The PDK used here is ASAP7 with modified .lib files: the timing, capacitance and power values were changed, while the .lef, .gds and wire RC files are unchanged. All results below are for the modified .lib, and differ from what the original PDK gives.

`src/rtl/des_pkg.sv`:
```
// Shared types and constants for the iterative (T)DES round sequencer.
package des_pkg;

    typedef enum logic [1:0] {
        IDLE  = 2'd0,
        LOAD  = 2'd1,
        ROUND = 2'd2,
        DONE  = 2'd3
    } state_t;

    typedef logic [1:0] key_sel_t;

    localparam int ROUNDS_PER_PASS = 16;

    // Rounds whose C/D rotate is a single position (0, 1, 8, 15); all others rotate by two.
    localparam logic [15:0] SHIFT_ONE = 16'h8103;

endpackage

```
`src/rtl/des_round_ctrl_if.sv`:
```
// Block I/O handshake plus datapath/key-schedule control lines of the round sequencer.
interface des_round_ctrl_if;
    import des_pkg::*;

    logic       in_valid;
    logic       in_ready;
    logic       decrypt;
    logic       out_valid;
    logic       out_ready;
    logic       load;
    logic       chain;
    key_sel_t   key_sel;
    logic       round_en;
    logic [3:0] round_idx;
    logic [1:0] shift_amt;
    logic       shift_right;
    logic       last_round;
    logic       busy;

    // Requester / result consumer side.
    modport master (
        output in_valid, decrypt, out_ready,
        input  in_ready, out_valid, load, chain, key_sel, round_en,
               round_idx, shift_amt, shift_right, last_round, busy
    );

    // Sequencer side.
    modport slave (
        input  in_valid, decrypt, out_ready,
        output in_ready, out_valid, load, chain, key_sel, round_en,
               round_idx, shift_amt, shift_right, last_round, busy
    );

endinterface

```
`src/rtl/des_shift_sched.sv`:
```
// C/D rotate amount for a round; decrypt-direction passes skip the rotate at round 0.
module des_shift_sched
    import des_pkg::*;
(
    input  logic [3:0] round_idx_i,
    input  logic       dir_dec_i,
    output logic [1:0] shift_amt_o
);

    // Decrypt direction starts from the un-rotated key, so round 0 does not move it.
    always_comb begin
        shift_amt_o = 2'd2;
        if (dir_dec_i && (round_idx_i == 4'd0))
            shift_amt_o = 2'd0;
        else if (SHIFT_ONE[round_idx_i])
            shift_amt_o = 2'd1;
    end

endmodule

```
`src/rtl/des_round_ctrl.sv`:
```
// Iterative (T)DES round sequencer: LOAD, 16 ROUND cycles per pass, EDE/DED key order.
module des_round_ctrl
    import des_pkg::*;
#(
    parameter int NUM_PASSES = 3,
    parameter int ROUNDS     = ROUNDS_PER_PASS
) (
    input  logic              clk,
    input  logic              n_rst,
    des_round_ctrl_if.slave   bus
);

    localparam logic [1:0] LAST_PASS  = 2'(NUM_PASSES - 1);
    localparam logic [3:0] LAST_ROUND = 4'(ROUNDS - 1);

    state_t     state_q, state_d;
    logic [1:0] pass_q, pass_d;
    logic [3:0] round_q, round_d;
    logic       dec_q, dec_d;

    logic       in_ready;
    logic       accept;
    logic       dir_dec;
    logic [1:0] shift_amt;
    key_sel_t   key_sel;

    assign in_ready = (state_q == IDLE) || ((state_q == DONE) && bus.out_ready);
    assign accept   = bus.in_valid && in_ready;

    // Pass 1 of a triple pass runs in the opposite direction to passes 0 and 2.
    assign dir_dec = dec_q ^ pass_q[0];

    // EDE uses K1,K2,K3 in order; DED walks the keys backwards. Single DES always uses K1.
    always_comb begin
        key_sel = pass_q;
        if (NUM_PASSES == 1)
            key_sel = 2'd0;
        else if (dec_q)
            key_sel = 2'd2 - pass_q;
    end

    des_shift_sched u_shift_sched (
        .round_idx_i (round_q),
        .dir_dec_i   (dir_dec),
        .shift_amt_o (shift_amt)
    );

    // State, pass and round registers.
    always_ff @(posedge clk) begin
        if (!n_rst) begin
            state_q <= IDLE;
            pass_q  <= 2'd0;
            round_q <= 4'd0;
            dec_q   <= 1'b0;
        end else begin
            state_q <= state_d;
            pass_q  <= pass_d;
            round_q <= round_d;
            dec_q   <= dec_d;
        end
    end

    // Next-state: round counter restarts at every LOAD; an accept in DONE skips IDLE.
    always_comb begin
        state_d = state_q;
        pass_d  = pass_q;
        round_d = round_q;
        dec_d   = dec_q;
        case (state_q)
            IDLE: ;
            LOAD: begin
                state_d = ROUND;
                round_d = 4'd0;
            end
            ROUND: begin
                if (round_q == LAST_ROUND) begin
                    round_d = 4'd0;
                    if (pass_q == LAST_PASS) begin
                        state_d = DONE;
                    end else begin
                        pass_d  = pass_q + 2'd1;
                        state_d = LOAD;
                    end
                end else begin
                    round_d = round_q + 4'd1;
                end
            end
            DONE: begin
                if (bus.out_ready)
                    state_d = IDLE;
            end
            default: state_d = IDLE;
        endcase
        if (accept) begin
            state_d = LOAD;
            pass_d  = 2'd0;
            dec_d   = bus.decrypt;
        end
    end

    // Control outputs, gated so IDLE/DONE present only the handshake lines.
    assign bus.in_ready    = in_ready;
    assign bus.out_valid   = (state_q == DONE);
    assign bus.load        = (state_q == LOAD);
    assign bus.chain       = (state_q == LOAD) && (pass_q != 2'd0);
    assign bus.key_sel     = ((state_q == LOAD) || (state_q == ROUND)) ? key_sel : 2'd0;
    assign bus.round_en    = (state_q == ROUND);
    assign bus.round_idx   = (state_q == ROUND) ? round_q : 4'd0;
    assign bus.shift_amt   = (state_q == ROUND) ? shift_amt : 2'd0;
    assign bus.shift_right = (state_q == ROUND) && dir_dec;
    assign bus.last_round  = (state_q == ROUND) && (round_q == LAST_ROUND);
    assign bus.busy        = (state_q != IDLE);

endmodule
```
`src/flat_wrapper.sv`:
```
// flat-port wrapper written by rule: the top's interface ports become plain ports
module des_round_ctrl_flat import des_pkg::*;
#(
    parameter int NUM_PASSES = 3,
    parameter int ROUNDS     = ROUNDS_PER_PASS
)
  (clk, n_rst, bus_in_valid, bus_decrypt, bus_out_ready, bus_in_ready, bus_out_valid, bus_load, bus_chain, bus_key_sel, bus_round_en, bus_round_idx, bus_shift_amt, bus_shift_right, bus_last_round, bus_busy);
  des_round_ctrl_if bus_i ();
  input  logic clk;
  input  logic n_rst;
  input wire logic [$bits(bus_i.in_valid)-1:0] bus_in_valid;
  input wire logic [$bits(bus_i.decrypt)-1:0] bus_decrypt;
  input wire logic [$bits(bus_i.out_ready)-1:0] bus_out_ready;
  output wire logic [$bits(bus_i.in_ready)-1:0] bus_in_ready;
  output wire logic [$bits(bus_i.out_valid)-1:0] bus_out_valid;
  output wire logic [$bits(bus_i.load)-1:0] bus_load;
  output wire logic [$bits(bus_i.chain)-1:0] bus_chain;
  output wire logic [$bits(bus_i.key_sel)-1:0] bus_key_sel;
  output wire logic [$bits(bus_i.round_en)-1:0] bus_round_en;
  output wire logic [$bits(bus_i.round_idx)-1:0] bus_round_idx;
  output wire logic [$bits(bus_i.shift_amt)-1:0] bus_shift_amt;
  output wire logic [$bits(bus_i.shift_right)-1:0] bus_shift_right;
  output wire logic [$bits(bus_i.last_round)-1:0] bus_last_round;
  output wire logic [$bits(bus_i.busy)-1:0] bus_busy;
  assign bus_i.in_valid = bus_in_valid;
  assign bus_i.decrypt = bus_decrypt;
  assign bus_i.out_ready = bus_out_ready;
  assign bus_in_ready = bus_i.in_ready;
  assign bus_out_valid = bus_i.out_valid;
  assign bus_load = bus_i.load;
  assign bus_chain = bus_i.chain;
  assign bus_key_sel = bus_i.key_sel;
  assign bus_round_en = bus_i.round_en;
  assign bus_round_idx = bus_i.round_idx;
  assign bus_shift_amt = bus_i.shift_amt;
  assign bus_shift_right = bus_i.shift_right;
  assign bus_last_round = bus_i.last_round;
  assign bus_busy = bus_i.busy;
  des_round_ctrl #(.NUM_PASSES(NUM_PASSES), .ROUNDS(ROUNDS)) u_core (.clk(clk), .n_rst(n_rst), .bus(bus_i));
endmodule
```
`config.mk`:
```
export PLATFORM = asap7
export DESIGN_NAME = des_round_ctrl_flat
export DESIGN_NICKNAME = d
export VERILOG_FILES = /design/src/rtl/des_pkg.sv /design/src/rtl/des_round_ctrl_if.sv /design/src/rtl/des_shift_sched.sv /design/src/rtl/des_round_ctrl.sv /design/src/flat_wrapper.sv
export SDC_FILE = /design/constraint.sdc
export NUM_CORES = 1
export LEC_CHECK = 0
export ABC_AREA = 1
export BUFFER_PORTS_ARGS = -buffer_cell BUFx3_ASAP7_75t_R
export CAP_MARGIN = 40
export CORE_MARGIN = 0.5
export CORE_UTILIZATION = 57
export CORNER = TC
export DETAILED_ROUTE_END_ITERATION = 8
export HOLD_SLACK_MARGIN = 12.0
export PLACE_DENSITY = 0.84
export SYNTH_ARGS = -nofsm -noshare
export SYNTH_HDL_FRONTEND = slang
export SYNTH_SLANG_ARGS = --single-unit
export TC_NLDM_LIB_FILES = /design/modified/asap7sc7p5t_AO_RVT_TT_nldm_211120.lib /design/modified/asap7sc7p5t_INVBUF_RVT_TT_nldm_220122.lib /design/modified/asap7sc7p5t_OA_RVT_TT_nldm_211120.lib /design/modified/asap7sc7p5t_SIMPLE_RVT_TT_nldm_211120.lib /design/modified/asap7sc7p5t_SEQ_RVT_TT_nldm_220123.lib
```
`constraint.sdc`:
```
# times in ps, capacitances in fF
create_clock -name clk -period 975 [get_ports clk]
set_input_delay 97.5 -clock clk [delete_from_list [all_inputs] [get_ports clk]]
set_output_delay 97.5 -clock clk [all_outputs]
set_load 1 [all_outputs]
```
`asap7_excerpts/config.mk`:
```
# Some lines of asap7/config.mk
# The design's config.mk overrides what is set with ?=.
export DONT_USE_CELLS          = *x1p*_ASAP7* *xp*_ASAP7*
export DONT_USE_CELLS          += SDF* ICG*
export IO_PLACER_H             ?= M4
export IO_PLACER_V             ?= M5
export PLACE_DENSITY ?= 0.60
export MIN_ROUTING_LAYER       ?= M2
export MIN_CLK_ROUTING_LAYER   ?= M4
export MAX_ROUTING_LAYER       ?= M7
```
`asap7_excerpts/tech.lef`:
```
# Some lines of asap7/lef/asap7_tech_1x_201209.lef
LAYER M2
  TYPE ROUTING ;
  DIRECTION HORIZONTAL ;
  WIDTH 0.018 ;
  PITCH 0.045 0.036 ;
END M2
LAYER M3
  TYPE ROUTING ;
  DIRECTION VERTICAL ;
  PITCH 0.036 ;
  WIDTH 0.018 ;
END M3
LAYER M4
  TYPE ROUTING ;
  DIRECTION HORIZONTAL ;
  PITCH 0.048 ;
  WIDTH 0.024 ;
END M4
LAYER M5
  TYPE ROUTING ;
  DIRECTION VERTICAL ;
  PITCH 0.048 ;
  WIDTH 0.024 ;
END M5
LAYER M6
  TYPE ROUTING ;
  DIRECTION HORIZONTAL ;
  PITCH 0.064 ;
  WIDTH 0.032 ;
END M6
LAYER M7
  TYPE ROUTING ;
  DIRECTION VERTICAL ;
  PITCH 0.064 ;
  WIDTH 0.032 ;
  TYPE ROUTING ;
  DIRECTION VERTICAL ;
END M7
# Some lines of asap7/lef/asap7sc7p5t_28_R_1x_220121a.lef
SITE asap7sc7p5t
  CLASS CORE ;
  SIZE 0.054 BY 0.270 ;
END asap7sc7p5t
```
`asap7_excerpts/setRC.tcl`:
```
# Some lines of asap7/setRC.tcl
# Resistance in kohm and capacitance in fF, per um of wire. Final timing uses extracted values instead.
set_layer_rc -layer M2 -resistance 4.62311E-02 -capacitance 1.84542E-01
set_layer_rc -layer M3 -resistance 3.63251E-02 -capacitance 1.53955E-01
set_layer_rc -layer M4 -resistance 2.03083E-02 -capacitance 1.89434E-01
set_layer_rc -layer M5 -resistance 1.93005E-02 -capacitance 1.71593E-01
set_layer_rc -layer M6 -resistance 1.18619E-02 -capacitance 1.76146E-01
set_layer_rc -layer M7 -resistance 1.25311E-02 -capacitance 1.47030E-01
set_wire_rc -signal -resistance 3.23151E-02 -capacitance 1.73323E-01
set_wire_rc -clock -resistance 5.13971E-02 -capacitance 1.44549E-01
```
`asap7_excerpts/modified/cells.lib`:
```
/* Modified .lib (not the original ASAP7 values) */
/* Excerpt of the modified library that the flow read. It holds, for a selection of cell families,
   the type with the most total area after synthesis (run 1). It also covers part of the worst setup
   path after synthesis (run 1). Some of that path's arcs have their delay table, with only the
   index points near the path's slews and loads. Where several tables fit an arc's edges, the
   slowest sets its delay; tables that set no delay on this path are left out. The other tables are
   samples, cut to their first index points. Units and nominal conditions, the same in each file,
   are given once. Other cells, attributes and tables are omitted. */
/* /design/modified/asap7sc7p5t_AO_RVT_TT_nldm_211120.lib (modified) */
library (asap7sc7p5t_AO_RVT_TT_nldm_211120) {
  delay_model : table_lookup;
  capacitive_load_unit (1,ff);
  leakage_power_unit : "1pW";
  time_unit : "1ps";
  voltage_unit : "1V";
  nom_voltage : 0.7;
  lu_table_template (delay_template_7x7_x1) {
    variable_1 : input_net_transition;
    variable_2 : total_output_net_capacitance;
  }
  power_lut_template (power_template_7x7_x1) {
    variable_1 : input_transition_time;
    variable_2 : total_output_net_capacitance;
  }
  cell (AOI21x1_ASAP7_75t_R) {
    area : 0.11664;
    leakage_power () {
      value : 253.918;
    }
    pin (Y) {
      direction : output;
      function : "(!A1 * !B) + (!A2 * !B)";
      max_capacitance : 23.04;
      timing () {
        related_pin : "B";
        timing_sense : negative_unate;
        timing_type : combinational;
        when : "(A1 * !A2)";
        cell_rise (delay_template_7x7_x1) {
          index_1 ("20, 40, 80, 160");
          index_2 ("1.44, 2.88, 5.76");
          values ( \
            "22.0454, 28.9901, 42.8295", \
            "28.6495, 37.0069, 51.0518", \
            "37.372, 48.6311, 66.6001", \
            "48.8875, 64.1459, 87.7649" \
          );
        }
      }
      internal_power () {
        related_pin : "B";
        when : "(!A1 * !A2)";
        rise_power (power_template_7x7_x1) {
          index_1 ("5, 10, 20");
          index_2 ("0.36, 0.72");
          values ( \
            "0.377949, 0.38383", \
            "0.369389, 0.376703", \
            "0.368999, 0.368908" \
          );
        }
      }
    }
    pin (A1) {
      direction : input;
      capacitance : 0.990143;
      rise_capacitance : 0.977959;
      fall_capacitance : 0.990143;
    }
    pin (A2) {
      direction : input;
      capacitance : 0.857327;
      rise_capacitance : 0.857327;
      fall_capacitance : 0.856594;
    }
    pin (B) {
      direction : input;
      capacitance : 1.00959;
      rise_capacitance : 1.00959;
      fall_capacitance : 1.00784;
    }
  }
}
/* /design/modified/asap7sc7p5t_INVBUF_RVT_TT_nldm_220122.lib (modified) */
library (asap7sc7p5t_INVBUF_RVT_TT_nldm_211120) {
  lu_table_template (delay_template_7x7_x1) {
    variable_1 : input_net_transition;
    variable_2 : total_output_net_capacitance;
  }
  cell (BUFx12f_ASAP7_75t_R) {
    area : 0.26244;
    leakage_power () {
      value : 998.625;
    }
    pin (Y) {
      direction : output;
      function : "A";
      max_capacitance : 368.64;
      timing () {
        related_pin : "A";
        timing_sense : positive_unate;
        timing_type : combinational;
        cell_rise (delay_template_7x7_x1) {
          index_1 ("5, 10");
          index_2 ("5.76, 11.52");
          values ( \
            "20.1976, 23.641", \
            "22.5581, 25.9975" \
          );
        }
      }
    }
    pin (A) {
      direction : input;
      capacitance : 2.53031;
      rise_capacitance : 2.53031;
      fall_capacitance : 2.52872;
    }
  }
  cell (INVx1_ASAP7_75t_R) {
    area : 0.04374;
    leakage_power () {
      value : 75.715;
    }
    pin (Y) {
      direction : output;
      function : "!A";
      max_capacitance : 46.08;
    }
    pin (A) {
      direction : input;
      capacitance : 0.582732;
      rise_capacitance : 0.582732;
      fall_capacitance : 0.582468;
    }
  }
  cell (INVx4_ASAP7_75t_R) {
    area : 0.08748;
    pin (Y) {
      direction : output;
      function : "!A";
      max_capacitance : 184.32;
      timing () {
        related_pin : "A";
        timing_sense : negative_unate;
        timing_type : combinational;
        cell_rise (delay_template_7x7_x1) {
          index_1 ("80, 160, 320");
          index_2 ("2.88, 5.76, 11.52");
          values ( \
            "30.8033, 41.7962, 58.5005", \
            "41.534, 56.908, 80.1581", \
            "56.4862, 77.5077, 109.124" \
          );
        }
      }
    }
    pin (A) {
      direction : input;
      capacitance : 2.19626;
      rise_capacitance : 2.19593;
      fall_capacitance : 2.19626;
    }
  }
}
/* /design/modified/asap7sc7p5t_OA_RVT_TT_nldm_211120.lib (modified) */
library (asap7sc7p5t_OA_RVT_TT_nldm_211120) {
  lu_table_template (delay_template_7x7_x1) {
    variable_1 : input_net_transition;
    variable_2 : total_output_net_capacitance;
  }
  cell (OAI21x1_ASAP7_75t_R) {
    area : 0.11664;
    leakage_power () {
      value : 163.899;
    }
    pin (Y) {
      direction : output;
      function : "(!A1 * !A2) + (!B)";
      max_capacitance : 46.08;
      timing () {
        related_pin : "A2";
        timing_sense : negative_unate;
        timing_type : combinational;
        cell_fall (delay_template_7x7_x1) {
          index_1 ("40, 80");
          index_2 ("1.44, 2.88, 5.76, 11.52");
          values ( \
            "20.8312, 27.0299, 38.0077, 58.1241", \
            "26.7509, 34.5431, 47.573, 69.8432" \
          );
        }
      }
    }
    pin (A1) {
      direction : input;
      capacitance : 1.3905;
      rise_capacitance : 1.3905;
      fall_capacitance : 1.37131;
    }
    pin (A2) {
      direction : input;
      capacitance : 1.19062;
      rise_capacitance : 1.19062;
      fall_capacitance : 1.19053;
    }
    pin (B) {
      direction : input;
      capacitance : 1.56336;
      rise_capacitance : 1.56069;
      fall_capacitance : 1.56336;
    }
  }
}
/* /design/modified/asap7sc7p5t_SIMPLE_RVT_TT_nldm_211120.lib (modified) */
library (asap7sc7p5t_SIMPLE_RVT_TT_nldm_211120) {
  lu_table_template (delay_template_7x7_x1) {
    variable_1 : input_net_transition;
    variable_2 : total_output_net_capacitance;
  }
  power_lut_template (power_template_7x7_x1) {
    variable_1 : input_transition_time;
    variable_2 : total_output_net_capacitance;
  }
  cell (AND3x1_ASAP7_75t_R) {
    area : 0.08748;
    leakage_power () {
      value : 172.3;
    }
    pin (Y) {
      direction : output;
      function : "(A * B * C)";
      max_capacitance : 46.08;
      timing () {
        related_pin : "A";
        timing_sense : positive_unate;
        timing_type : combinational;
        cell_rise (delay_template_7x7_x1) {
          index_1 ("5, 10");
          index_2 ("0.72, 1.44");
          values ( \
            "25.6267, 30.0522", \
            "27.1428, 31.6236" \
          );
        }
      }
    }
    pin (A) {
      direction : input;
      capacitance : 0.701808;
      rise_capacitance : 0.701031;
      fall_capacitance : 0.701808;
    }
    pin (B) {
      direction : input;
      capacitance : 0.658088;
      rise_capacitance : 0.658088;
      fall_capacitance : 0.64391;
    }
    pin (C) {
      direction : input;
      capacitance : 0.657225;
      rise_capacitance : 0.657225;
      fall_capacitance : 0.64174;
    }
  }
  cell (NAND2x2_ASAP7_75t_R) {
    area : 0.1458;
    leakage_power () {
      value : 335.747;
    }
    pin (Y) {
      direction : output;
      function : "(!A) + (!B)";
      max_capacitance : 92.16;
      timing () {
        related_pin : "A";
        timing_sense : negative_unate;
        timing_type : combinational;
        cell_rise (delay_template_7x7_x1) {
          index_1 ("10, 20, 40");
          index_2 ("1.44, 2.88, 5.76");
          values ( \
            "20.4025, 25.4935, 35.513", \
            "26.5984, 31.773, 41.711", \
            "36.0237, 42.9818, 54.5464" \
          );
        }
      }
    }
    pin (A) {
      direction : input;
      capacitance : 1.57608;
      rise_capacitance : 1.57608;
      fall_capacitance : 1.51498;
    }
    pin (B) {
      direction : input;
      capacitance : 1.67241;
      rise_capacitance : 1.67127;
      fall_capacitance : 1.67241;
    }
  }
  cell (NOR2x1_ASAP7_75t_R) {
    area : 0.08748;
    leakage_power () {
      value : 127.197;
    }
    pin (Y) {
      direction : output;
      function : "(!A * !B)";
      max_capacitance : 46.08;
      timing () {
        related_pin : "B";
        timing_sense : negative_unate;
        timing_type : combinational;
        cell_rise (delay_template_7x7_x1) {
          index_1 ("20, 40");
          index_2 ("0.72, 1.44, 2.88");
          values ( \
            "15.5929, 20.098, 27.4612", \
            "19.908, 25.9257, 35.383" \
          );
        }
      }
      internal_power () {
        related_pin : "B";
        rise_power (power_template_7x7_x1) {
          index_1 ("5, 10");
          index_2 ("0.72, 1.44");
          values ( \
            "0.362649, 0.369756", \
            "0.351152, 0.362088" \
          );
        }
      }
    }
    pin (A) {
      direction : input;
      capacitance : 0.961306;
      rise_capacitance : 0.925193;
      fall_capacitance : 0.961306;
    }
    pin (B) {
      direction : input;
      capacitance : 0.976493;
      rise_capacitance : 0.976493;
      fall_capacitance : 0.974122;
    }
  }
  cell (OR3x1_ASAP7_75t_R) {
    area : 0.08748;
    leakage_power () {
      value : 151.143;
    }
    pin (Y) {
      direction : output;
      function : "(A) + (B) + (C)";
      max_capacitance : 46.08;
      timing () {
        related_pin : "A";
        timing_sense : positive_unate;
        timing_type : combinational;
        cell_rise (delay_template_7x7_x1) {
          index_1 ("5, 10");
          index_2 ("0.72, 1.44");
          values ( \
            "22.3519, 27.4932", \
            "25.1671, 30.2986" \
          );
        }
      }
    }
    pin (A) {
      direction : input;
      capacitance : 0.597424;
      rise_capacitance : 0.597424;
      fall_capacitance : 0.595306;
    }
    pin (B) {
      direction : input;
      capacitance : 0.558593;
      rise_capacitance : 0.54716;
      fall_capacitance : 0.558593;
    }
    pin (C) {
      direction : input;
      capacitance : 0.558881;
      rise_capacitance : 0.546383;
      fall_capacitance : 0.558881;
    }
  }
  cell (XOR2x2_ASAP7_75t_R) {
    area : 0.16038;
    leakage_power () {
      value : 416.373;
    }
    pin (Y) {
      direction : output;
      function : "(A * !B) + (!A * B)";
      max_capacitance : 92.16;
      timing () {
        related_pin : "A";
        timing_sense : positive_unate;
        timing_type : combinational;
        when : "!B";
        cell_rise (delay_template_7x7_x1) {
          index_1 ("5, 10");
          index_2 ("1.44, 2.88");
          values ( \
            "31.8043, 37.1982", \
            "33.4698, 38.86" \
          );
        }
      }
    }
    pin (A) {
      direction : input;
      capacitance : 0.948462;
      rise_capacitance : 0.864321;
      fall_capacitance : 0.948462;
    }
    pin (B) {
      direction : input;
      capacitance : 1.00119;
      rise_capacitance : 1.00119;
      fall_capacitance : 0.993267;
    }
  }
}
/* /design/modified/asap7sc7p5t_SEQ_RVT_TT_nldm_220123.lib (modified) */
library (asap7sc7p5t_SEQ_RVT_TT_nldm_220123) {
  lu_table_template (delay_template_7x7) {
    variable_1 : input_net_transition;
    variable_2 : total_output_net_capacitance;
  }
  power_lut_template (passive_power_template_7x1) {
    variable_1 : input_transition_time;
  }
  cell (DFFHQNx1_ASAP7_75t_R) {
    area : 0.2916;
    leakage_power () {
      value : 539.882;
    }
    pin (QN) {
      direction : output;
      function : "IQN";
      max_capacitance : 46.08;
      timing () {
        related_pin : "CLK";
        timing_sense : non_unate;
        timing_type : rising_edge;
        cell_fall (delay_template_7x7) {
          index_1 ("5, 10");
          index_2 ("2.88, 5.76, 11.52");
          values ( \
            "84.2912, 102.061, 131.564", \
            "86.7768, 104.547, 134.043" \
          );
        }
      }
    }
    pin (CLK) {
      direction : input;
      capacitance : 0.574431;
      rise_capacitance : 0.574105;
      fall_capacitance : 0.574431;
      internal_power () {
        when : "(!D * !QN)";
        fall_power (passive_power_template_7x1) {
          index_1 ("5, 10");
          values ( \
            "0.883709, 0.878424" \
          );
        }
      }
    }
    pin (D) {
      direction : input;
      capacitance : 0.676175;
      rise_capacitance : 0.676175;
      fall_capacitance : 0.672404;
    }
    ff (IQN,IQNN) {
      clocked_on : "CLK";
      next_state : "!D";
    }
  }
}
```
(results with the modified .lib)
After elaboration in Yosys (flattened, before gate mapping)
Memories as Yosys holds them, arrays and structs flattened. A register that Yosys moved wholly into a read port is not among the register bits.
Cells that the tools add are included.
Operators by class
  multiply operators: 0
  reduce and logical (&&, ||, !) cells: 19
  div/mod/pow operators: 0
  equal/unequal tests: 9
  mux-type cells: 16
  bitwise gates (word level): 3
  add/subtract/negate cells: 3
  shift-type cells: 0
  magnitude comparators: 1
Operators by type and width (number)
  2-bit 2-to-1 mux: 8
  4-bit 2-to-1 mux: 4
  3-bit AND reduction: 3
  4-bit case mux with 2 select lines: 1
  2-bit == test (second input constant): 3
  1-bit logical AND: 6
  2-bit case mux with 3 select lines: 1
  2-bit nonzero test: 3
  4-bit by 5-bit < comparator with 1-bit output (second input constant): 1
  4-bit by 1-bit adder with 4-bit output (second input constant): 1
  4-bit == test (second input constant): 1
  4-bit logical NOT: 1
  4-bit nonzero test: 1
  3-bit by 1-bit != test with 1-bit output (second input constant): 1
  3-bit by 2-bit != test with 1-bit output (second input constant): 1
  3-bit nonzero test: 1
  2-bit by 1-bit adder with 2-bit output (second input constant): 1
  2-bit by 1-bit == test with 1-bit output (second input constant): 1
  2-bit logical NOT: 1
  1-bit logical OR: 2
  1-bit 2-to-1 mux: 2
  2-bit by 1-bit != test with 1-bit output (second input constant): 1
  2-bit != test (second input constant): 1
  1-bit inverter: 2
  other kinds (3): 3
Word-level totals
  latch bits: 0
  register bits after elaboration: 9
  RAM bits: 0
  memories kept: 1
  output and inout bits: 16
  logic and storage cells: 57
  bits of input ports: 5
  bits in read-only memories: 16
Memory list
  (no name shown): words 16, bits a word 1, read ports 1, clocked after Yosys merged registers in 1, write ports 0, RTL line des_shift_sched.sv:15  | else if (SHIFT_ONE[round_idx_i])

Logic depth before layout (Yosys ltp)
Gate-level depths: netlist (run 1).
  depth after elaboration: 6
  depth in mapped cells: 9
  gate-level depth less buffers: 8

Modules after synthesis
A second synthesis (run 1) with hierarchy kept.
Unflattened totals
  cell total of the unflattened synthesis: 107
  area total of the unflattened synthesis: 12.553 um^2
By module, submodules not included
  des_round_ctrl: cells each 96, area an instance 11.329 um^2, instances 1, sequential area each 2.624 um^2
  des_shift_sched: cells each 11, area an instance 1.225 um^2, instances 1, sequential area each 0.000 um^2

Worst setup path before layout (run 1)
No wires, ideal clock.
  kind: register -> register
  from: register u_core.state_q[1]
  to: register (tool-made name)
  arrival: 324.9 ps
  clock period less this slack: 353.4 ps
  setup slack: 621.6 ps
  data required time: 946.5 ps
  stages on the path, launching flop included: 8
  path buffers: 0
  library setup time: 28.5 ps
  cell sequence: DFFHQNx1 > INVx4 > NAND2x2 > AOI21x1 > OAI21x1 > NOR2x1 > NAND2x1 > NAND2x2
RTL lines
  from (decl): RTL line des_round_ctrl.sv:16  | state_t state_q, state_d;
  from (signal assigned): RTL line des_round_ctrl.sv:56  | state_q <= state_d;

Final worst setup path (run 1)
  from: register u_core.state_q[0]
  to: output port bus_in_ready
On the way
  cells in the longest elaborated chain, start to end: 3
  elaborated cells between the ends (all ways): 4
  classes of those cells: eq/ne (1); reduce/logical (3)
RTL lines
  2-bit == test: RTL line des_round_ctrl.sv:27  | assign in_ready = (state_q == IDLE) || ((state_q == DONE) && bus.out_ready);
  1-bit logical AND: RTL line des_round_ctrl.sv:27
  1-bit logical OR (*): RTL line des_round_ctrl.sv:27
  to (decl): RTL line flat_wrapper.sv:14  | output wire logic [$bits(bus_i.in_ready)-1:0] bus_in_ready;
Every way passes the cells marked *; elsewhere a longest branch is shown, timed or not.

Cells and area after synthesis (run 1), for the excerpt's cell types
Instances and area
  DFFHQNx1: number 10, area of all instances 2.916 um^2
  AOI21x1: number 15, area of all instances 1.750 um^2
  NOR2x1: number 13, area of all instances 1.137 um^2
  OAI21x1: number 6, area of all instances 0.700 um^2
  AND3x1: number 6, area of all instances 0.525 um^2
  INVx1: number 12, area of all instances 0.525 um^2
  NAND2x2: number 3, area of all instances 0.437 um^2
  XOR2x2: number 2, area of all instances 0.321 um^2
  BUFx12f: number 1, area of all instances 0.262 um^2
  INVx4: number 2, area of all instances 0.175 um^2
  OR3x1: number 1, area of all instances 0.087 um^2
  other types (14): number 33, area of all instances 3.893 um^2
  all cells: number 104, area of all instances 12.728 um^2

Worst setup path after synthesis (run 1), arc by arc
No wires, ideal clock.
Start of the path
  kind: register -> register
  launch clock arrival: 0.0 ps
Arcs
  DFFHQNx1: arc CLK -> QN, transitions rise -> fall, input transition 0.0 ps, fanout 5, load 7.63 fF, cell delay 109.1 ps, output arrival 109.1 ps
  INVx4: arc A -> Y, transitions fall -> rise, input transition 92.6 ps, fanout 6, load 5.32 fF, cell delay 42.4 ps, output arrival 151.5 ps
  NAND2x2: arc B -> Y, transitions rise -> fall, input transition 50.0 ps, fanout 5, load 5.25 fF, cell delay 40.5 ps, output arrival 192.0 ps
  AOI21x1: arc B -> Y, transitions fall -> rise, input transition 48.8 ps, fanout 2, load 2.17 fF, cell delay 35.1 ps, output arrival 227.1 ps
  OAI21x1: arc A2 -> Y, transitions rise -> fall, input transition 42.3 ps, fanout 3, load 2.93 fF, cell delay 27.6 ps, output arrival 254.8 ps
  NOR2x1: arc B -> Y, transitions fall -> rise, input transition 34.1 ps, fanout 1, load 0.81 fF, cell delay 19.3 ps, output arrival 274.1 ps
  NAND2x1: arc A -> Y, transitions rise -> fall, input transition 23.3 ps, fanout 1, load 1.51 fF, cell delay 23.6 ps, output arrival 297.8 ps
  NAND2x2: arc A -> Y, transitions fall -> rise, input transition 27.7 ps, fanout 1, load 0.68 fF, cell delay 27.1 ps, output arrival 324.9 ps
End of the path
  arrival: 324.9 ps
  data required time: 946.5 ps
  setup slack: 621.6 ps

(results with the modified .lib)
==> metrics.txt, run 1 <==
final setup vio count=0; clock-pin slew on the worst setup and hold paths=roughly 32 ps; Pins Over Slew Limit=0; Worst path slowest cell=DFFHQNx1; vias in the first global route=~890; RR Startpoint=u_core.state_q[0]$_SDFFE_PN0P_; RD Place Congestion=roughly 0.5; Min-Delay Startpoint=bus_decrypt; count of max-cap constraint violations=0; Worst setup EP type=output pin; post-DP HPWL=176 um; M2 wire length=roughly 78 um; DRT Wirelength=about 210 um; clk sinks=10; Cell Area, Synth=12.7 um2; core area=21.3 um2; ANT nets after route=0; Placed Area=roughly 15 um2; commonest non-fill, non-tap cells in the layout=20 x BUFx3, 15 x AOI21x1, 13 x NOR2x1; Peak Freq=between 2000 and 2500 MHz; WP buf/inv=2; Hold Crit Class=in2reg; num ports=21; post-detailed-route via-to-cell ratio=5.87; Syn Area/Cell=roughly 0.12 um2; Horiz. Die Dim=between 5 and 6 um; Power per Cell Area=approximately 2600 nW/um2; Worst Clk Skew=4.95 ps; CTS buffer count=3; Cells after Synth=roughly 100; FF+latch count, synth=10; crit path kind=reg2out; leading area contributor after synthesis=DFFHQNx1; Setup Slack @ Placement=~570 ps; commonest non-fill, non-tap cell in the layout=BUFx3; Clock Path Buffers=2; routed len/inst=about 1.3 um; Initial DRC Count=9; H-Tree Depth=1; fillcell total=between 100 and 150; Worst-Skew Late Latency=58 ps; GR Util All Layers=a little under 9%; top sig layer=M5; peak supply drop=about 0.95 mV; status=finished, final reports clean; Design Area, Final=15.3 um2; hold_buf cts=0; Finished Layout Cells=around 160; TNS Setup=0 ps; largest net degree at the start of global routing=10; grt ovf=0; area grow syn2layout=19.8%; CTS tree=done; Hold Slack=slightly below 80 ps; total number of vias=~930; yosys warns=1; die footprint=approximately 33 um2; actual slew at the worst max-slew pin=156 ps; Post-CTS Resized=0; Critical Path RT=878 ps; Max FO, Critical Path=9; Syn Nets=about 110; synth top area cells=DFFHQNx1 23%, AOI21x1 14%, NOR2x1 8.9%, OAI21x1 5.5%, NOR3x1 5.0%; post-CTS setup buffers=0; min Tclk post-route=roughly 490 ps; n_diodes=0; final net count=131; Worst setup SP type=register; Initial Util=59.7%; M3 wire length=approximately 110 um; Buffers on Ports=20; First-pass DRT Iterations=2; static leakage=around 24 nW; Slew HR=51.2%; PnR worst setup slack=about 490 ps; sequential share of the synthesized area=22.9%; unique cell type count in the Yosys netlist=25; Top delay family on crit path=flip-flops; final hold vios=0; period utilisation layout=49.8%; row count=17; share of cells above drive strength 1=approximately two fifths; Worst Setup SP=u_core.state_q[0]$_SDFFE_PN0P_; RSZ-0062 raised after global routing=false; first-pass GRT wire length=between 300 and 400 um; largest stage delay on the critical path=approximately 150 ps; M4 wire length=around 15 um; Synth top area share=22.9%; critical path, cell by cell=NOR2x2 > NAND2x1 > AND2x2 > INVx3 > BUFx3; DIE HEIGHT=about 5.7 um; Arrival @ worst endpoint=388 ps; Clock Tree Root=BUFx2; Post-Place Cells=around 160; DRC=0
==> power by group <==
part / internal [mW] / switching (mW)
Combinational: 0.00474 / 0.00403
Clock: 0.00534 / 0.00501
Sequential: 0.0194 / 0.000975
==> cells by family after synthesis <==
kind of cell | after synthesis | share of synthesized area, %
AND/OR/NAND/NOR | 42 | 36.2
AO/OA/AOI/OAI | 29 | 26.3
buffers and inverters | 21 | 12.0
flip-flops | 10 | 22.9
XOR/XNOR | 2 | 2.52
==> flip-flops by register name, summed over array words and instances, names as in the netlist, named ones only <==
register and cells:
u_core.pass_q 2, u_core.round_q 4, u_core.dec_q 1, u_core.state_q 2
==> worst paths after layout <==
kind	endpoint	slack (ps)	cells past startpoint
hold reg to reg	u_core.dec_q$_SDFFE_PN0P_	119	2
hold / removal	u_core.dec_q$_SDFFE_PN0P_	80	4
setup reg to reg	register	573	6
setup / recovery	bus_in_ready	490	5
==> area by class of cell <==
cell class	count	area [um2]	share of cell area, %
timing repair buffer	20	1.75	11.5
tap	34	0.991	6.50
inverter	18	1.04	6.79
clock inverter	1	0.0583	0.382
sequential	10	2.92	19.1
clock buffer	3	0.219	1.43
multi-input combinational	73	8.28	54.3
==> through the flow <==
step                util (%)  total power [mW]
finish                  71.5            0.0395
global route            71.5            0.0405
CTS                     71.5            0.0397
detailed placement      70.2            0.0300
global placement        70.2            0.0299
floorplan                  -            0.0285
==> layer usage <==
layer  vias up  global-route usage, %
M7           -                      0
M6           0                      0
M5           0                   4.83
M4          16                   2.41
M3          48                   18.0
M2         494                   18.2
M1         376                      -
==> Yosys cell counts <==
library cell	number
INVx2	1
NOR3x1	4
NAND2x2	3
BUFx12f	1
OR3x1	1
AO31x2	1
INVx3	1
DFFHQNx1	10
XOR2x2	2
NOR2x1	13
AND5x1	1
INVx4	2
BUFx6f	1
NAND2x1	4
AO21x1	3
INVx5	2
BUFx3	1
OAI21x1	6
OA21x2	4
AND2x2	5
NOR2x2	4
AOI21x1	15
NAND3x2	1
INVx1	12
AND3x1	6
==> worst min-delay path, cell delays in order <==
cell and delay, ps:
BUFx3 18, INVx1 12, AOI21x1 14, OA21x2 22
(Power assumes the default switching activity.)
==> run 2, diff against run 1 <==
--- a/config.mk
+++ b/config.mk
@@ -5,15 +5,15 @@
 export SDC_FILE = /design/constraint.sdc
 export NUM_CORES = 1
 export LEC_CHECK = 0
-export ABC_AREA = 1
+export ABC_AREA = 0
 export BUFFER_PORTS_ARGS = -buffer_cell BUFx3_ASAP7_75t_R
 export CAP_MARGIN = 40
 export CORE_MARGIN = 0.5
-export CORE_UTILIZATION = 57
+export CORE_UTILIZATION = 53
 export CORNER = TC
 export DETAILED_ROUTE_END_ITERATION = 8
 export HOLD_SLACK_MARGIN = 12.0
-export PLACE_DENSITY = 0.84
+export PLACE_DENSITY = 0.8
 export SYNTH_ARGS = -nofsm -noshare
 export SYNTH_HDL_FRONTEND = slang
 export SYNTH_SLANG_ARGS = --single-unit
==> constraint.sdc (replaced) <==
# times in ps, capacitances in fF
create_clock -name clk -period 470 [get_ports clk]
set_input_delay 47 -clock clk [delete_from_list [all_inputs] [get_ports clk]]
set_output_delay 47 -clock clk [all_outputs]
set_load 1 [all_outputs]
(results with the modified .lib)
==> run 2 against run 1 <==
Against the previous run: sequential power is 110% higher; clock power is 96% higher; highest routed layer unchanged; count of clock-buffer cells in the layout stayed put; die area is 6.8% lower; sequential share of layout area is 2.6 points higher; sequential cell count stayed put; total power is 110% higher; critical endpoint is now bus_key_sel[1].
==> metrics.txt, run 2 <==
Cell Area, Synth=between 10 and 15 um2; Arrival @ worst endpoint=384 ps; area grow syn2layout=23.4%; RR Startpoint=u_core.round_q[3]$_SDFFE_PN0P_; Syn Nets=a little over 100; Peak Freq=2320 MHz; post-CTS setup buffers=0; Worst setup EP type=output pin; fillcell total=between 100 and 150; DRC=0; status=finished, final reports clean; Pins Over Slew Limit=0; commonest non-fill, non-tap cell in the layout=BUFx3; hold_buf cts=0; first-pass GRT wire length=between 300 and 400 um; synth top area cells=DFFHQNx1 27%, AND3x1 8.1%, AO21x1 7.2%, OR3x1 5.6%, AND2x2 4.8%; RD Place Congestion=about 0.52; static leakage=about 22 nW; Horiz. Die Dim=about 5.5 um; H-Tree Depth=1; hold depth=3; Min-Delay Startpoint=bus_out_ready; post-DP HPWL=between 150 and 200 um; GR Util All Layers=roughly 9%; crit path kind=reg2out; peak supply drop=about 2.1 mV; n_diodes=0; First-pass DRT Iterations=4; max reg flops=4; die footprint=just over 30 um2; grt ovf=0; Cells after Synth=98; CTS buffer count=3; Design Area, Final=13.4 um2; count of max-cap constraint violations=0; Initial DRC Count=18; Hold Crit Class=in2reg; DRT Wirelength=between 200 and 250 um; core area=~19 um2; leading area contributor after synthesis=DFFHQNx1; Worst path slowest cell=DFFHQNx1; RSZ-0062 raised after global routing=false; Synth top area share=between 20% and 30%; vias in the first global route=between 800 and 900; Largest regs=u_core.round_q x4, u_core.pass_q x2, u_core.state_q x2; Worst setup SP type=register; Placed Area=~13 um2; top_reg_cell synth=DFFHQNx1; final net count=about 120; FFs w/ async S/R, synth=0%; post-detailed-route via-to-cell ratio=6.15; Syn Area/Cell=around 0.11 um2; routed len/inst=1.37 um; Worst Setup SP=u_core.state_q[1]$_SDFFE_PP0P_; Post-CTS Resized=0; Post-Place Cells=146; Critical Path RT=~420 ps; sequential share of the synthesized area=about 27%; synth cell count leaders=11 x INVx1, 10 x AND3x1, 10 x DFFHQNx1; total number of vias=just over 900; ANT nets after route=0; Finished Layout Cells=around 150; share of cells above drive strength 1=42.7%; Clock Path Buffers=2; largest net degree at the start of global routing=16; row count=16; Power per Cell Area=between 6000 and 7000 nW/um2; Slew HR=about 64%; clk sinks=10; period utilisation layout=between 90% and 100%; min Tclk post-route=between 400 and 500 ps; yosys warns=1; Max FO, Critical Path=10; commonest non-fill, non-tap cells in the layout=25 x BUFx3, 11 x INVx1, 10 x AND3x1, 10 x DFFHQNx1, 9 x AO21x1; unique cell type count in the Yosys netlist=28; critical path, cell by cell=INVx1 > AND2x2 > OA211x2 > BUFx3; Hold Slack=between 20 and 25 ps; FF+latch count, synth=10; actual slew at the worst max-slew pin=115 ps; final setup vio count=0; DIE HEIGHT=roughly 5.5 um; Worst-Skew Late Latency=~56 ps; Buffers on Ports=20; crit path to=bus_key_sel[1]; most frequent cell after synthesis=INVx1; largest stage delay on the critical path=123 ps; Clock Tree Root=BUFx2; Initial Util=between 50% and 60%; worst r2r path cells=6; clock-pin slew on the worst setup and hold paths=~30 ps; Worst Clk Skew=3.55 ps; final hold vios=0; Top reg by flops=u_core.round_q; R2R Setup Slk=79 ps; num ports=21; TNS Setup=0 ps; CTS tree=done; reg2reg end=u_core.pass_q[0]$_SDFFE_PP0P_
## run 2: cell types whose count changed in the layout (fill, tap and decap cells not counted), moves of 5 or more
| cell | previous run | this run |
|---|---|---|
| OR3x1 | 1 | 7 |
| BUFx3 | 20 | 25 |
| AO21x1 | 3 | 9 |
| OAI21x1 | 6 | 1 |
| NOR2x1 | 13 | 2 |
| AOI21x1 | 15 | 1 |
## run 2: metal layers
metal | global-route usage [%] | vias up | routed length [um] | part of all wire, %
M5 | 4.11 | 0 | 8 | 3.9
M2 | 21.8 | 461 | 77 | 38
M6 | 0 | 0 | 0 | 0
M4 | 1.47 | 12 | 21 | 10
M1 | - | 377 | - | -
M7 | 0 | - | 0 | 0
M3 | 16.8 | 67 | 97 | 48
## run 2: area by class of cell
cell class              count  area, um2  share of cell area, %
inverters                  13      0.612                   4.57
multi-input cells          66       6.53                   48.7
well taps                  32      0.933                   6.96
repair buffers             25       2.19                   16.3
flip-flops and latches     10       2.92                   21.8
clock buffers               3      0.219                   1.63
## run 2: metrics by stage
step                setup WS [ps]  utilization, %  total power, mW
floorplan                    79.8               -           0.0596
global placement             80.7            68.1           0.0630
global route                 23.8            69.2           0.0833
CTS                          38.8            69.2           0.0818
finish                       38.9            69.2           0.0819
detailed placement           77.5            68.1           0.0631
## run 2: cells by family after synthesis
| logic type | Yosys count | share of synthesized area (%) |
|---|---|---|
| adders and majority gates | 1 | 1.21 |
| and+or+nand+nor | 42 | 36.0 |
| DFF | 10 | 26.8 |
| buffers and inverters | 22 | 13.0 |
| xor gates and xnor gates | 2 | 2.95 |
| AOI/OAI and AO/OA | 21 | 20.0 |
## run 2: power breakdown
group          internal (mW)  switching, mW  leakage, nW  total [mW]
clock network         0.0104        0.00994        0.250      0.0204
registers             0.0407        0.00174         5.18      0.0424
logic                 0.0116        0.00746         17.0      0.0191
## run 2: worst min path at each step
stage,end,slack [ps]
final,u_core.state_q[0]$_SDFFE_PN0P_,20
after global routing,u_core.pass_q[0]$_SDFFE_PP0P_,19
after floorplan,u_core.state_q[0]$_SDFFE_PN0P_,65
after detailed placement,u_core.pass_q[1]$_SDFFE_PP0P_,88
after global placement,u_core.state_q[0]$_SDFFE_PN0P_,87
after CTS,u_core.pass_q[1]$_SDFFE_PP0P_,19
## run 2: critical path: cells and delay by family, from the launching register on
kind                   cells  cell delay, ps
AO/OA/AOI/OAI              1              44
buffers and inverters      2             101
AND/OR/NAND/NOR            1              59
flip-flops                 1             123
==> run 3, diff against run 2 <==
--- a/config.mk
+++ b/config.mk
@@ -12,6 +12,7 @@
 export CORE_UTILIZATION = 53
 export CORNER = TC
 export DETAILED_ROUTE_END_ITERATION = 8
+export GPL_TIMING_DRIVEN = 0
 export HOLD_SLACK_MARGIN = 12.0
 export PLACE_DENSITY = 0.8
 export SYNTH_ARGS = -nofsm -noshare
(results with the modified .lib)
==> run 3 against run 2 <==
Against the previous run: sequential share of layout area fell by 0.58 points; count of clock-buffer cells in the layout unchanged; utilization is 1.9 points higher; clock power decreased by 4%; register-to-register slack worse by 16 ps; setup slack worse by 5.4 ps; first-iteration DRC count shrank 61%; global-route usage rose by 0.066 points; largest power group unchanged.
==> metrics.txt, run 3 (synthesis gave the netlist of run 2 again) <==
min Tclk post-route=436 ps; crit path kind=reg2out; max reg flops=4; hold_buf cts=0; final hold vios=0; Largest regs=u_core.round_q x4, u_core.pass_q x2, u_core.state_q x2; Clock Tree Root=BUFx2; Finished Layout Cells=roughly 150; GR Util All Layers=9.09%; H-Tree Depth=1; status=finished, final reports clean; Clock Path Buffers=2; Worst setup SP type=register; commonest non-fill, non-tap cell in the layout=BUFx3; Initial DRC Count=7; PnR worst setup slack=~34 ps; clock-pin slew on the worst setup and hold paths=approximately 28 ps; DIE HEIGHT=5.53 um; Buffers on Ports=20; num ports=21; final setup vio count=0; Max FO, Critical Path=7; fillcell total=around 130; Critical Path RT=423 ps; Horiz. Die Dim=between 5 and 6 um; Arrival @ worst endpoint=389 ps; grt ovf=0; area grow syn2layout=26.7%; row count=16; Worst Clk Skew=between 3 and 4 ps; Post-Place Cells=150; RSZ-0062 raised after global routing=false; Initial Util=56.1%; final net count=between 100 and 150; CTS buffer count=3; First-pass DRT Iterations=2; RR Startpoint=u_core.round_q[2]$_SDFFE_PN0P_; largest net degree at the start of global routing=11; first-pass GRT wire length=between 300 and 400 um; count of max-cap constraint violations=0; Power per Cell Area=a little over 6000 nW/um2; total number of vias=between 900 and 1k; Hold Crit Class=in2reg; DRC=0; Worst-Skew Late Latency=about 54 ps; Slew HR=between 60% and 70%; Peak Freq=~2300 MHz; Min-Delay Startpoint=bus_out_ready; Worst Setup SP=u_core.round_q[2]$_SDFFE_PN0P_; CTS tree=done; die footprint=slightly above 30 um2; actual slew at the worst max-slew pin=about 120 ps; post-DP HPWL=163 um; R2R Setup Slk=62 ps; core area=slightly below 20 um2; post-CTS setup buffers=0; share of cells above drive strength 1=roughly 45%; Pins Over Slew Limit=0; Post-CTS Resized=0; period utilisation layout=92.9%; post-detailed-route via-to-cell ratio=6.02; commonest non-fill, non-tap cells in the layout=20 x BUFx3, 11 x INVx1, 10 x BUFx2, 10 x AND3x1, 10 x DFFHQNx1; DRT Wirelength=between 200 and 250 um; clk sinks=10; routed len/inst=1.37 um; Top reg by flops=u_core.round_q; static leakage=roughly 23 nW; peak supply drop=approximately 2.3 mV; RD Place Congestion=around 0.49; Worst setup EP type=output pin; ANT nets after route=0; vias in the first global route=~840; n_diodes=0; TNS Setup=0 ps; Setup Slack @ Placement=~62 ps
## run 3: per-layer routing
layer	wire length, um	GRT usage (%)
M6	0	0
M5	6	3.04
M4	16	1.03
M3	102	18.4
M7	0	0
M2	83	21.6
## run 3: power breakdown
part,switching (mW),total (mW),internal [mW],leakage [nW]
Combinational,0.00885,0.0222,0.0133,17.6
Sequential,0.000757,0.0414,0.0407,5.18
Clock,0.00915,0.0195,0.0104,0.250
## run 3: critical path, cell delays in order (launching register included)
cell	delay, ps
DFFHQNx1	113
OR3x1	72
OR4x2	96
INVx3	24
BUFx3	29
## run 3: layout make-up
class | count | area (um2) | area share [%]
Tap cell | 32 | 0.933 | 6.78
Buffer | 9 | 0.802 | 5.83
Multi-Input combinational cell | 66 | 6.53 | 47.5
Sequential cell | 10 | 2.92 | 21.2
Timing Repair Buffer | 20 | 1.75 | 12.7
Clock buffer | 3 | 0.219 | 1.59
Inverter | 13 | 0.612 | 4.45
## run 3: path summary, 6_finish.rpt
| path | cells past startpoint | to |
|---|---|---|
| max reg2reg | 6 | u_core.pass_q[0]$_SDFFE_PP0P_ |
| min | 3 | u_core.state_q[0]$_SDFFE_PN0P_ |
| max | 4 | bus_last_round |
| min reg2reg | 2 | u_core.round_q[3]$_SDFFE_PN0P_ |
## run 3: per-stage QoR
| stage | util, % | hold WS (ps) | power [mW] | area (um2) |
|---|---|---|---|---|
| floorplan | - | 65.4 | 0.0596 | 10.9 |
| global placement | 70.0 | 87.6 | 0.0650 | 13.5 |
| detailed placement | 70.0 | 89.3 | 0.0653 | 13.5 |
| CTS | 71.1 | 23.1 | 0.0833 | 13.8 |
| global route | 71.1 | 21.6 | 0.0849 | 13.8 |
| finish | 71.1 | 23.1 | 0.0832 | 13.8 |
